### src/rtl/vga_timing_gen.sv
// vga_timing_gen: VGA timing from a 50 MHz clock with a 25 MHz pixel enable and a 2-tick colour pipeline
module vga_timing_gen #(
  parameter int H_VIS = 640,
  parameter int H_FP = 16,
  parameter int H_SYNC = 96,
  parameter int H_BP = 48,
  parameter int V_VIS = 480,
  parameter int V_FP = 10,
  parameter int V_SYNC = 2,
  parameter int V_BP = 33
) (
  input  logic       clk_50MHz,
  input  logic       RESET,
  input  logic [7:0] COLOR,
  output logic       CLK_DATA,
  output logic [9:0] CURX,
  output logic [8:0] CURY,
  output logic       HBLANK,
  output logic       VBLANK,
  output logic       FRAME_TICK,
  output logic       hs_vga,
  output logic       vs_vga,
  output logic [2:0] RED,
  output logic [2:0] GREEN,
  output logic [1:0] BLUE
);
  localparam int H_TOT = H_VIS + H_FP + H_SYNC + H_BP;
  localparam int V_TOT = V_VIS + V_FP + V_SYNC + V_BP;
  logic       pe;
  logic [9:0] hcount, vcount, h_nxt, v_nxt;
  logic       h_last, v_last, hs_raw, vs_raw, bl_d;
  logic [1:0] hs_d, vs_d;
  assign CLK_DATA = pe;
  assign hs_vga = hs_d[1];
  assign vs_vga = vs_d[1];
  always_comb begin
    h_last = hcount >= 10'(H_TOT - 1);
    v_last = vcount >= 10'(V_TOT - 1);
    h_nxt = h_last ? '0 : hcount + 10'd1;
    v_nxt = h_last ? (v_last ? '0 : vcount + 10'd1) : vcount;
    hs_raw = !(hcount >= 10'(H_VIS + H_FP) && hcount < 10'(H_VIS + H_FP + H_SYNC));
    vs_raw = !(vcount >= 10'(V_VIS + V_FP) && vcount < 10'(V_VIS + V_FP + V_SYNC));
  end
  // Coordinates and blanking come from the next count so they stay aligned with hcount/vcount;
  // the RGB register is the second blank stage, so the gate uses the first stage here.
  always_ff @(posedge clk_50MHz or posedge RESET)
    if (RESET) begin
      pe <= 1'b0;
      hcount <= '0;
      vcount <= '0;
      CURX <= '0;
      CURY <= '0;
      HBLANK <= 1'b0;
      VBLANK <= 1'b0;
      FRAME_TICK <= 1'b0;
      hs_d <= 2'b11;
      vs_d <= 2'b11;
      bl_d <= 1'b1;
      {RED, GREEN, BLUE} <= '0;
    end else begin
      pe <= !pe;
      FRAME_TICK <= pe && h_last && v_last;
      if (pe) begin
        hcount <= h_nxt;
        vcount <= v_nxt;
        CURX <= h_nxt < 10'(H_VIS) ? h_nxt : '0;
        CURY <= v_nxt < 10'(V_VIS) ? v_nxt[8:0] : '0;
        HBLANK <= h_nxt >= 10'(H_VIS);
        VBLANK <= v_nxt >= 10'(V_VIS);
        hs_d <= {hs_d[0], hs_raw};
        vs_d <= {vs_d[0], vs_raw};
        bl_d <= HBLANK | VBLANK;
        {RED, GREEN, BLUE} <= bl_d ? '0 : COLOR;
      end
    end
endmodule

### config.mk
export PLATFORM = asap7
export DESIGN_NAME = vga_timing_gen
export DESIGN_NICKNAME = d
export VERILOG_FILES = /design/src/rtl/vga_timing_gen.sv
export SDC_FILE = /design/constraint.sdc
export NUM_CORES = 1
export LEC_CHECK = 0
export ABC_AREA = 1
export BUFFER_PORTS_ARGS = -buffer_cell BUFx4_ASAP7_75t_R
export CAP_MARGIN = 20
export CORE_ASPECT_RATIO = 1.75
export CORE_MARGIN = 1
export CORE_UTILIZATION = 53
export CORNER = BC
export DETAILED_ROUTE_END_ITERATION = 8
export PLACE_DENSITY = 0.74
export SYNTH_ARGS = -nofsm -noshare
export SYNTH_HDL_FRONTEND = slang
export SYNTH_SLANG_ARGS = --single-unit
### constraint.sdc
# times in ps, capacitances in fF
create_clock -name clk_50MHz -period 245 [get_ports clk_50MHz]
set_clock_uncertainty 15 [all_clocks]
set_input_delay 49 -clock clk_50MHz [delete_from_list [all_inputs] [get_ports clk_50MHz]]
set_output_delay 49 -clock clk_50MHz [all_outputs]
set_load 2 [all_outputs]
==> results.py, run 1 <==
metrics = {
    "clock_network": {
        "cts_tree": "built",
        "worst_setup_hold_path_clk_slew_ps": 21,
        "cts_num_sinks": 56,
        "cts_hold_buffers": 0,
        "cts_inserted_buffers": 5,
        "cts.htree.levels": 2,
        "cts_root_buffer": "BUFx4_ASAP7_75t_R",
        "clkLatencyLatePin_ps": 44,
        "clock_path_buffers": 2,
    },
    "routing": {
        "post-route-drc-count": 0,
        "detailedRoute.firstPassIterationCount": 3,
        "dr_wl_m3_um": 490,
        "wl_m4_um": 49,
        "vias_post_dr": 3004,
        "first_iter_violations": 15,
        "routed_via_density": 5.48,
        "wirelength_m2_um": 244,
        "antenna_nets_post_route": 0,
        "detail_route.wirelength_um": 812,
        "wire_per_inst_um": 1.48,
    },
    "global_routing": {
        "maximum_number_of_pins_on_one_net_before_global_route_repair": 24,
        "grt_overall_usage_pct": 8.33,
        "first_global_vias": 2984,
        "overflow": 0,
        "first_pass_grt_wire_length_um": 1330,
    },
    "worst_setup_path": {
        "critical-path-max-stage-delay_ps": 52,
        "crit_path_cell_trace": "NOR2x2 -> NAND2x2 -> OAI21x1 -> BUFx6f -> NAND2x1 -> NAND2x1 -> NOR2x1 -> NAND2x1 -> OAI21x1 -> BUFx6f -> OAI21x1",
        "startpoint": "hcount[8]",
        "setup_crit_end_kind": "flop",
        "crit_required_ps": 261,
        "worst_ep_arrival_time_ps": 256,
        "cp_top_family": "simple AND/OR/NAND/NOR gates",
        "critPathBufInv": 2,
        "crit_fanout": 5,
        "startpoint_types": "flop",
        "crit-reg2reg-launch": "hcount[8]",
        "crit_type": "reg2reg",
        "slowest_stage": "DFFASRHQNx1_ASAP7_75t_R",
    },
    "timing": {
        "hold_viol": 0,
        "holdWs_ps": 5.40,
        "relSlewSlack_pct": 61.1,
        "final-max-slew-violation-count": 0,
        "clock.fmax_mhz": 4170,
        "rsz_0062_raised_after_global_routing": "yes",
        "worst_pin_slew_ps": 125,
        "post-route-min-period_ps": 240,
        "timing.final.setup_violations": 0,
        "final.setup.worst_slack_ps": 4.92,
        "ratio_of_final_minimum_period_to_clock_period_pct": 98.0,
    },
    "cells_and_area": {
        "finish.net_count": 469,
        "layout-area-overhead-vs-synth_pct": 29.9,
        "drive_gt1_share_pct": 27.8,
        "fin_util_pct": 70.9,
        "n_antenna_cell": 0,
    },
    "synth": {
        "synth-warning-count": 1,
        "dominantRegCellSynth": "DFFASRHQNx1_ASAP7_75t_R",
        "netlist-cell-type-count": 27,
        "synthesized_area_per_cell_um2": 0.139,
        "post-synth-top-area-cell": "DFFASRHQNx1_ASAP7_75t_R",
        "yosys_register_bits": 56,
        "postSynthCellCount": 322,
        "seq_area_frac_synth_pct": 47.4,
        "netlist_area_um2": 44.8,
        "asyncSetResetFlopFracSynth_pct": 100,
        "synth_top_cells_by_area": "DFFASRHQNx1_ASAP7_75t_R 47%, OAI21x1_ASAP7_75t_R 8.6%, NAND2x1_ASAP7_75t_R 7.2%, INVx1_ASAP7_75t_R 7.1%, NOR2x1_ASAP7_75t_R 4.3%",
        "yosys.area.top_type_share_pct": 47.4,
    },
    "floorplan": {
        "die-height_um": 14.2,
        "dieArea_um2": 127,
        "starting_utilization_of_the_core_area_pct": 54.6,
        "std_cell_rows": 44,
        "fp.coreArea_um2": 82.1,
        "die_w_um": 8.95,
        "i_o_pins": 43,
    },
    "placed_design": {
        "place_ws_ps": -4.29,
        "place.gp.congestion": 0.513,
        "port-buffer-count": 42,
        "hpwl_after_detailed_placement_um": 655,
    },
    "pwr": {
        "power_density_nw_per_um2": 7360,
        "totalPowerFinal_mw": 0.429,
        "p_leak_nw": 33.2,
        "worst_ir_drop_vdd_uv": 2870,
    },
    "worst_hold_path": {
        "hold_path_class": "in2reg",
        "hold_start": "COLOR[6]",
    },
    "status": {
        "outcome": "finished, final reports clean",
    },
    "run": {
        "maxCapViolations": 0,
    },
}
[metal layers]
| metal | global-route usage [%] | up-vias | part of all wire [%] |
|---|---|---|---|
| M7 | 0 | - | 0 |
| M6 | 0 | 0 | 0 |
| M5 | 2.75 | 0 | 3.3 |
| M4 | 2.03 | 32 | 6.0 |
| M3 | 20.6 | 121 | 60 |
| M2 | 14.4 | 1645 | 30 |
| M1 | - | 1206 | - |
[synth_stat cells (2+ instances only)]
master,count
AND2x2_ASAP7_75t_R,15
AND3x1_ASAP7_75t_R,6
AO21x1_ASAP7_75t_R,19
AO22x1_ASAP7_75t_R,9
AOI21x1_ASAP7_75t_R,7
AOI22x1_ASAP7_75t_R,2
BUFx2_ASAP7_75t_R,7
DFFASRHQNx1_ASAP7_75t_R,56
INVx1_ASAP7_75t_R,73
NAND2x1_ASAP7_75t_R,37
NAND2x2_ASAP7_75t_R,3
NAND3x1_ASAP7_75t_R,8
NOR2x1_ASAP7_75t_R,22
NOR2x2_ASAP7_75t_R,5
OAI21x1_ASAP7_75t_R,33
OAI22x1_ASAP7_75t_R,3
OR2x2_ASAP7_75t_R,2
XOR2x2_ASAP7_75t_R,6
[kinds of logic (layout without fill, tap and decap cells)]
family | after synthesis | in the layout | share of synthesized area, %
AOI/OAI and AO/OA | 74 | 74 | 18.6
xor gates and xnor gates | 6 | 6 | 2.15
buffers and inverters | 84 | 167 | 9.11
DFF | 56 | 56 | 47.4
other | 1 | 56 | 0.0976
and+or+nand+nor | 101 | 101 | 22.6
[flip-flops by register name, indices dropped and copies added, names as in the netlist]
signal,cells
CURX,10
hcount,10
vcount,10
HBLANK,1
VBLANK,1
bl_d,1
hs_d,2
CLK_DATA,1
vs_d,2
FRAME_TICK,1
CURY,9
RED,3
BLUE,2
GREEN,3
[worst paths after layout]
check / to / slack (ps) / depth (start not counted)
min in group asynchronous: RED[2] / 21 / 2
worst min register to register: CURX[7] / 24 / 1
worst min-delay path: RED[1] / 5 / 2
worst max-delay path: CURY[2] / 5 / 11
max in group asynchronous: CURY[4] / 132 / 3
worst max register to register: CURY[2] / 5 / 11
[cell type report]
| type | count | area, um^2 |
|---|---|---|
| fill | 478 | 23.9 |
| sequential | 56 | 21.2 |
| multi-input combinational | 181 | 19.6 |
| timing repair buffer | 84 | 8.24 |
| inverter | 75 | 3.34 |
| tap | 88 | 2.57 |
| tie | 56 | 2.45 |
| clock buffer | 8 | 0.831 |
[what timing repair did]
action,in CTS,in global routing
setup endpoints to repair,15,16
cloned,0,2
resized for setup,1,2
setup buffers,1,9
pin swaps,1,7
[per-stage QoR]
stage	std cells	cell area [um^2]	TNS (ps)
final	548	58.2	0
after global routing	548	58.2	-8.99
after CTS	537	57.2	0
after detailed placement	528	56.2	-28.6
after global placement	528	56.2	-7.51
after floorplan	377	47.2	0
[layout by cell type (no fill, tap or decap), types with 6 or more instances in the layout]
cell | netlist | final
AOI21x1_ASAP7_75t_R | 7 | 7
INVx1_ASAP7_75t_R | 73 | 73
DFFASRHQNx1_ASAP7_75t_R | 56 | 56
XOR2x2_ASAP7_75t_R | 6 | 6
NAND3x1_ASAP7_75t_R | 8 | 8
TIEHIx1_ASAP7_75t_R | 1 | 56
AO22x1_ASAP7_75t_R | 9 | 9
AO21x1_ASAP7_75t_R | 19 | 19
OAI21x1_ASAP7_75t_R | 33 | 33
BUFx3_ASAP7_75t_R | 1 | 36
BUFx4_ASAP7_75t_R | 0 | 47
NOR2x1_ASAP7_75t_R | 22 | 22
NAND2x1_ASAP7_75t_R | 37 | 36
AND3x1_ASAP7_75t_R | 6 | 6
AND2x2_ASAP7_75t_R | 15 | 14
[power breakdown]
part | switching, mW | total [mW] | internal [mW]
Combinational | 0.0202 | 0.0329 | 0.0126
Clock | 0.0998 | 0.178 | 0.0780
Sequential | 0.000758 | 0.218 | 0.217
Power figures use the tool's default switching activity.
==> run 2, diff against run 1 <==
--- a/config.mk
+++ b/config.mk
@@ -5,12 +5,11 @@
 export SDC_FILE = /design/constraint.sdc
 export NUM_CORES = 1
 export LEC_CHECK = 0
-export ABC_AREA = 1
 export BUFFER_PORTS_ARGS = -buffer_cell BUFx4_ASAP7_75t_R
 export CAP_MARGIN = 20
 export CORE_ASPECT_RATIO = 1.75
 export CORE_MARGIN = 1
-export CORE_UTILIZATION = 53
+export CORE_UTILIZATION = 55
 export CORNER = BC
 export DETAILED_ROUTE_END_ITERATION = 8
 export PLACE_DENSITY = 0.74
==> constraint.sdc (replaced) <==
# times in ps, capacitances in fF
create_clock -name clk_50MHz -period 260 [get_ports clk_50MHz]
set_clock_uncertainty 15 [all_clocks]
set_input_delay 52 -clock clk_50MHz [delete_from_list [all_inputs] [get_ports clk_50MHz]]
set_output_delay 52 -clock clk_50MHz [all_outputs]
set_load 2 [all_outputs]
==> results.py, run 2 <==
metrics = {
    "clock_network": {
        "cts_root_buffer": "BUFx4_ASAP7_75t_R",
        "clock_path_buffers": 2,
        "clkLatencyLatePin_ps": 44,
        "cts_tree": "built",
        "cts_inserted_buffers": 5,
        "cts.htree.levels": 2,
        "cts_num_sinks": 56,
        "worst_setup_hold_path_clk_slew_ps": 22,
        "cts_hold_buffers": 0,
    },
    "routing": {
        "post-route-drc-count": 0,
        "first_iter_violations": 49,
        "vias_post_dr": 2971,
        "antenna_nets_post_route": 0,
        "detailedRoute.firstPassIterationCount": 2,
        "detail_route.wirelength_um": 785,
        "routed_via_density": 6.27,
        "wire_per_inst_um": 1.66,
    },
    "timing": {
        "post-route-min-period_ps": 251,
        "worst_pin_slew_ps": 122,
        "ratio_of_final_minimum_period_to_clock_period_pct": 96.6,
        "hold_viol": 0,
        "setup_total_negative_slack_ps": 0,
        "rsz_0062_raised_after_global_routing": "no",
        "timing.final.setup_violations": 0,
        "holdWs_ps": 8.87,
        "clock.fmax_mhz": 3980,
        "relSlewSlack_pct": 62.0,
        "final-max-slew-violation-count": 0,
    },
    "global_routing": {
        "first_global_vias": 2749,
        "first_pass_grt_wire_length_um": 1280,
        "grt_overall_usage_pct": 8.64,
        "maximum_number_of_pins_on_one_net_before_global_route_repair": 59,
        "overflow": 0,
    },
    "synth": {
        "netlist_area_um2": 41.4,
        "netlist-cell-type-count": 27,
        "yosys_register_bits": 56,
        "synth_commonest_cells": "56 x DFFASRHQNx1_ASAP7_75t_R, 52 x INVx1_ASAP7_75t_R, 23 x AO21x1_ASAP7_75t_R",
        "synth-warning-count": 1,
        "yosysMostFrequentCell": "DFFASRHQNx1_ASAP7_75t_R",
        "adder_and_majority_gate_portion_of_the_synthesized_area_pct": 0,
        "asyncSetResetFlopFracSynth_pct": 100,
        "synth_top_cells_by_area": "DFFASRHQNx1_ASAP7_75t_R 51%, INVx1_ASAP7_75t_R 5.5%, AO21x1_ASAP7_75t_R 4.9%, AO22x1_ASAP7_75t_R 4.8%, AO32x1_ASAP7_75t_R 4.2%",
        "seq_area_frac_synth_pct": 51.3,
        "synth_comb_area_leader": "compound AO/OA/AOI/OAI gates",
        "synth-compound-area-share_pct": 21.1,
        "yosys.area_share.xor_xnor_pct": 3.52,
        "synthesized_area_per_cell_um2": 0.147,
        "postSynthCellCount": 281,
        "yosys.area.top_type_share_pct": 51.3,
        "dominantRegCellSynth": "DFFASRHQNx1_ASAP7_75t_R",
        "synth_simple_gate_area_share_pct": 15.2,
        "post-synth-top-area-cell": "DFFASRHQNx1_ASAP7_75t_R",
    },
    "worst_setup_path": {
        "crit_fanout": 18,
        "crit_required_ps": 276,
        "crit-reg2reg-launch": "hcount[3]",
        "startpoint_types": "flop",
        "crit_path_cell_trace": "OR5x1 -> AO21x2 -> BUFx3 -> OR3x1 -> OAI21x1 -> AO32x1 -> AO22x1",
        "reg2regPathDepth": 7,
        "worst_ep_arrival_time_ps": 267,
        "crit_type": "reg2reg",
        "critical-path-max-stage-delay_ps": 46,
        "setup_crit_end_kind": "flop",
        "rr_endpoint": "CURY[2]",
        "cp_top_family": "compound AO/OA/AOI/OAI gates",
        "slowest_stage": "DFFASRHQNx1_ASAP7_75t_R",
        "critPathBufInv": 1,
        "worst-r2r-setup-slack_ps": 9,
    },
    "worst_hold_path": {
        "worstHoldEndpoint": "RED[2]",
        "hold_start": "COLOR[7]",
        "hold_path_class": "in2reg",
        "hold_depth": 2,
    },
    "pwr": {
        "worst_ir_drop_vdd_uv": 2990,
        "power_density_nw_per_um2": 7860,
        "p_leak_nw": 27.8,
    },
    "floorplan": {
        "fp.coreArea_um2": 73.5,
        "starting_utilization_of_the_core_area_pct": 56.3,
        "dieArea_um2": 115,
        "die_w_um": 8.56,
        "die-height_um": 13.5,
        "i_o_pins": 43,
        "std_cell_rows": 42,
    },
    "status": {
        "outcome": "finished, final reports clean",
    },
    "cells_and_area": {
        "drive_gt1_share_pct": 27.4,
        "finish.net_count": 400,
        "most_frequent_cells_in_the_layout": "56 x DFFASRHQNx1_ASAP7_75t_R, 56 x TIEHIx1_ASAP7_75t_R, 52 x INVx1_ASAP7_75t_R, 47 x BUFx4_ASAP7_75t_R, 22 x AO21x1_ASAP7_75t_R",
        "largest_regs": "CURX: 10 flops, hcount: 10 flops, vcount: 10 flops",
        "layout-area-overhead-vs-synth_pct": 25.7,
        "n_antenna_cell": 0,
        "stdcell_count": 474,
        "fill_cells": 439,
    },
    "run": {
        "maxCapViolations": 0,
    },
    "placed_design": {
        "dp_cell_count": 467,
        "place.gp.congestion": 0.512,
        "port-buffer-count": 42,
        "hpwl_after_detailed_placement_um": 588,
    },
}
==> run 2: how the worst max path moves through the flow <==
| stage | start | endpoint | slack, ps | cells past startpoint |
|---|---|---|---|---|
| after floorplan | hcount[0] | CURY[8] | 9 | 8 |
| after global placement | hcount[4] | CURY[2] | 10 | 7 |
| after detailed placement | hcount[3] | CURY[2] | 7 | 7 |
| after CTS | hcount[3] | CURY[2] | 3 | 7 |
| after global routing | vcount[1] | CURY[8] | 6 | 6 |
| final | hcount[3] | CURY[2] | 9 | 7 |
==> run 2: what timing repair did <==
item	in CTS	in global routing
gates resized for setup	0	1
setup buffers	0	0
endpoints found under the setup margin	0	1
endpoints found under the hold margin	0	0
==> run 2: worst register-to-register path: cells and delay by family, from the launching register on <==
family                 cells  stage delay, ps
AO/OA/AOI/OAI              4              78
buffers and inverters      1              27
flip-flops                 1              46
AND/OR/NAND/NOR            2              72
==> run 2: cell type report <==
type	instances	area (um^2)	share of cell area (%)
inverters	52	2.27	4.38
tie cells	56	2.45	4.71
well taps	84	2.45	4.71
multi-input cells	155	16.5	31.7
flip-flops and latches	56	21.2	40.8
clock buffers	7	0.816	1.57
repair buffers	64	6.27	12.1
==> run 2: routing by layer <==
layer  global-route usage [%]  wire length (um)
M4                       2.05                41
M2                       15.8               254
M7                          0                 0
M5                       3.31                34
M3                       20.5               454
M6                          0                 0
==> run 2: through the flow <==
step | instance area [um^2] | setup slack, ps | utilization (%) | total power [mW]
CTS | 52.0 | 3.12 | 70.7 | 0.411
global route | 52.0 | 6.39 | 70.7 | 0.421
detailed placement | 51.1 | 7.09 | 69.6 | 0.242
global placement | 51.1 | 10.3 | 69.6 | 0.242
floorplan | 43.8 | 9.09 | - | 0.229
finish | 52.0 | 8.83 | 70.7 | 0.409
==> run 2: kinds of logic (layout without fill, tap and decap cells) <==
family          Yosys count  count (layout)
compound gates           79              79
other cells               1              56
buf+inv                  69             123
flops                    56              56
xor+xnor                  9               9
simple gates             67              67
==> run 2: where the power goes <==
group	total, mW	switching [mW]	internal [mW]	leakage, nW
registers	0.205	0.000714	0.205	6.02
clock network	0.173	0.0954	0.0774	0.652
logic	0.0306	0.0190	0.0116	21.1
total	0.409	0.115	0.294	27.8
==> run 3, diff against run 2 <==
--- a/config.mk
+++ b/config.mk
@@ -7,8 +7,8 @@
 export LEC_CHECK = 0
 export BUFFER_PORTS_ARGS = -buffer_cell BUFx4_ASAP7_75t_R
 export CAP_MARGIN = 20
-export CORE_ASPECT_RATIO = 1.75
-export CORE_MARGIN = 1
+export CORE_ASPECT_RATIO = 2
+export CORE_MARGIN = 1.2
 export CORE_UTILIZATION = 55
 export CORNER = BC
 export DETAILED_ROUTE_END_ITERATION = 8
--- a/constraint.sdc
+++ b/constraint.sdc
@@ -3,4 +3,4 @@
 set_clock_uncertainty 15 [all_clocks]
 set_input_delay 52 -clock clk_50MHz [delete_from_list [all_inputs] [get_ports clk_50MHz]]
 set_output_delay 52 -clock clk_50MHz [all_outputs]
-set_load 2 [all_outputs]
+set_load 1 [all_outputs]
==> results.py, run 3 (synthesis results as in run 2) <==
metrics = {
    "status": {
        "outcome": "finished, final reports clean",
    },
    "routing": {
        "vias_post_dr": 2918,
        "first_iter_violations": 60,
        "detailedRoute.firstPassIterationCount": 3,
        "antenna_nets_post_route": 0,
        "post-route-drc-count": 0,
        "wire_per_inst_um": 1.64,
        "detail_route.wirelength_um": 790,
        "routed_via_density": 6.04,
    },
    "worst_setup_path": {
        "crit_required_ps": 286,
        "worst_ep_arrival_time_ps": 271,
        "crit_type": "reg2reg",
        "setup_crit_end_kind": "flop",
        "reg2regPathDepth": 7,
        "startpoint_types": "flop",
        "crit_fanout": 19,
        "rr_endpoint": "CURY[4]",
        "crit-reg2reg-launch": "hcount[3]",
        "worst-r2r-setup-slack_ps": 14,
    },
    "clock_network": {
        "clkLatencyLatePin_ps": 44,
        "cts_tree": "built",
        "cts_post_setup_buffers_inserted": 0,
        "cts_inserted_buffers": 5,
        "cts_root_buffer": "BUFx4_ASAP7_75t_R",
        "worst_setup_hold_path_clk_slew_ps": 22,
        "cts_num_sinks": 56,
        "cts.htree.levels": 2,
        "clock_path_buffers": 2,
    },
    "placed_design": {
        "place_ws_ps": 8.02,
        "hpwl_after_detailed_placement_um": 613,
        "port-buffer-count": 42,
        "place.gp.congestion": 0.503,
    },
    "cells_and_area": {
        "largest_regs": "CURX: 10 flops, hcount: 10 flops, vcount: 10 flops",
        "fin_util_pct": 73.7,
        "fill_cells": 393,
        "finish.net_count": 404,
        "n_antenna_cell": 0,
        "layout-area-overhead-vs-synth_pct": 28.0,
        "drive_gt1_share_pct": 28.4,
        "most_frequent_cells_in_the_layout": "56 x DFFASRHQNx1_ASAP7_75t_R, 56 x TIEHIx1_ASAP7_75t_R, 52 x INVx1_ASAP7_75t_R, 47 x BUFx4_ASAP7_75t_R",
    },
    "run": {
        "maxCapViolations": 0,
    },
    "worst_hold_path": {
        "hold_path_class": "in2async",
    },
    "global_routing": {
        "first_pass_grt_wire_length_um": 1260,
        "overflow": 0,
        "grt_overall_usage_pct": 8.11,
        "maximum_number_of_pins_on_one_net_before_global_route_repair": 59,
        "first_global_vias": 2758,
    },
    "timing": {
        "final-max-slew-violation-count": 0,
        "clock.fmax_mhz": 4070,
        "ratio_of_final_minimum_period_to_clock_period_pct": 94.4,
        "rsz_0062_raised_after_global_routing": "no",
        "holdWs_ps": 6.47,
        "timing.final.setup_violations": 0,
        "worst_pin_slew_ps": 104,
        "relSlewSlack_pct": 67.5,
        "setup_total_negative_slack_ps": 0,
        "final.setup.worst_slack_ps": 14.5,
        "post-route-min-period_ps": 246,
        "hold_viol": 0,
    },
    "floorplan": {
        "die_w_um": 8.53,
        "dieArea_um2": 125,
        "i_o_pins": 43,
        "std_cell_rows": 44,
        "fp.coreArea_um2": 71.9,
        "starting_utilization_of_the_core_area_pct": 57.6,
        "die-height_um": 14.7,
    },
    "pwr": {
        "worst_ir_drop_vdd_uv": 3590,
        "power_density_nw_per_um2": 8490,
        "p_leak_nw": 29.0,
    },
}
[run 3: area by class of cell]
cell class                      count  area [um^2]  share of cell area (%)
Multi-Input combinational cell    155         16.5                    31.1
Tap cell                           88         2.57                    4.85
Clock buffer                        8         1.15                    2.18
Inverter                           52         2.27                    4.30
Sequential cell                    56         21.2                    40.1
Tie cell                           56         2.45                    4.63
Timing Repair Buffer               68         6.79                    12.8
[run 3: per-stage QoR]
stage	instances	total power [mW]	instance area, um^2
final	483	0.450	53.0
after CTS	483	0.452	52.9
after global placement	475	0.242	51.8
after global routing	483	0.462	53.0
after detailed placement	475	0.242	51.8
after floorplan	336	0.228	43.8
[run 3: what timing repair did]
action	CTS	global route
endpoints found under the setup margin	0	1
resized for setup	0	1
hold buffers	0	0
[run 3: routing by layer]
layer | GRT usage [%] | wire, um | up-vias
M1 | - | - | 1125
M3 | 18.9 | 469 | 135
M6 | 0 | 0 | 0
M5 | 3.20 | 37 | 2
M4 | 2.09 | 48 | 34
M2 | 14.8 | 235 | 1622
M7 | 0 | 0 | -
[run 3: worst max-delay path: stages, from the launching register on]
cell,delay [ps]
DFFASRHQNx1_ASAP7_75t_R,45
OR5x1_ASAP7_75t_R,38
AO21x2_ASAP7_75t_R,30
BUFx6f_ASAP7_75t_R,22
OR4x1_ASAP7_75t_R,31
OR2x2_ASAP7_75t_R,20
XNOR2x1_ASAP7_75t_R,16
AO32x1_ASAP7_75t_R,23
[run 3: power by group]
part	total, mW	leakage, nW	internal, mW	switching (mW)
sequential	0.205	6.02	0.204	0.000713
clock	0.214	0.989	0.115	0.0986
combinational	0.0304	22.0	0.0121	0.0183
[run 3: worst max path at each step]
stage               endpoint      start  cells past startpoint
floorplan            CURY[8]  hcount[0]                      8
global placement     CURY[4]  hcount[4]                      7
detailed placement   CURY[4]  hcount[3]                      7
CTS                  CURY[4]  hcount[3]                      7
global route         CURY[4]  hcount[3]                      7
finish               CURY[4]  hcount[3]                      7
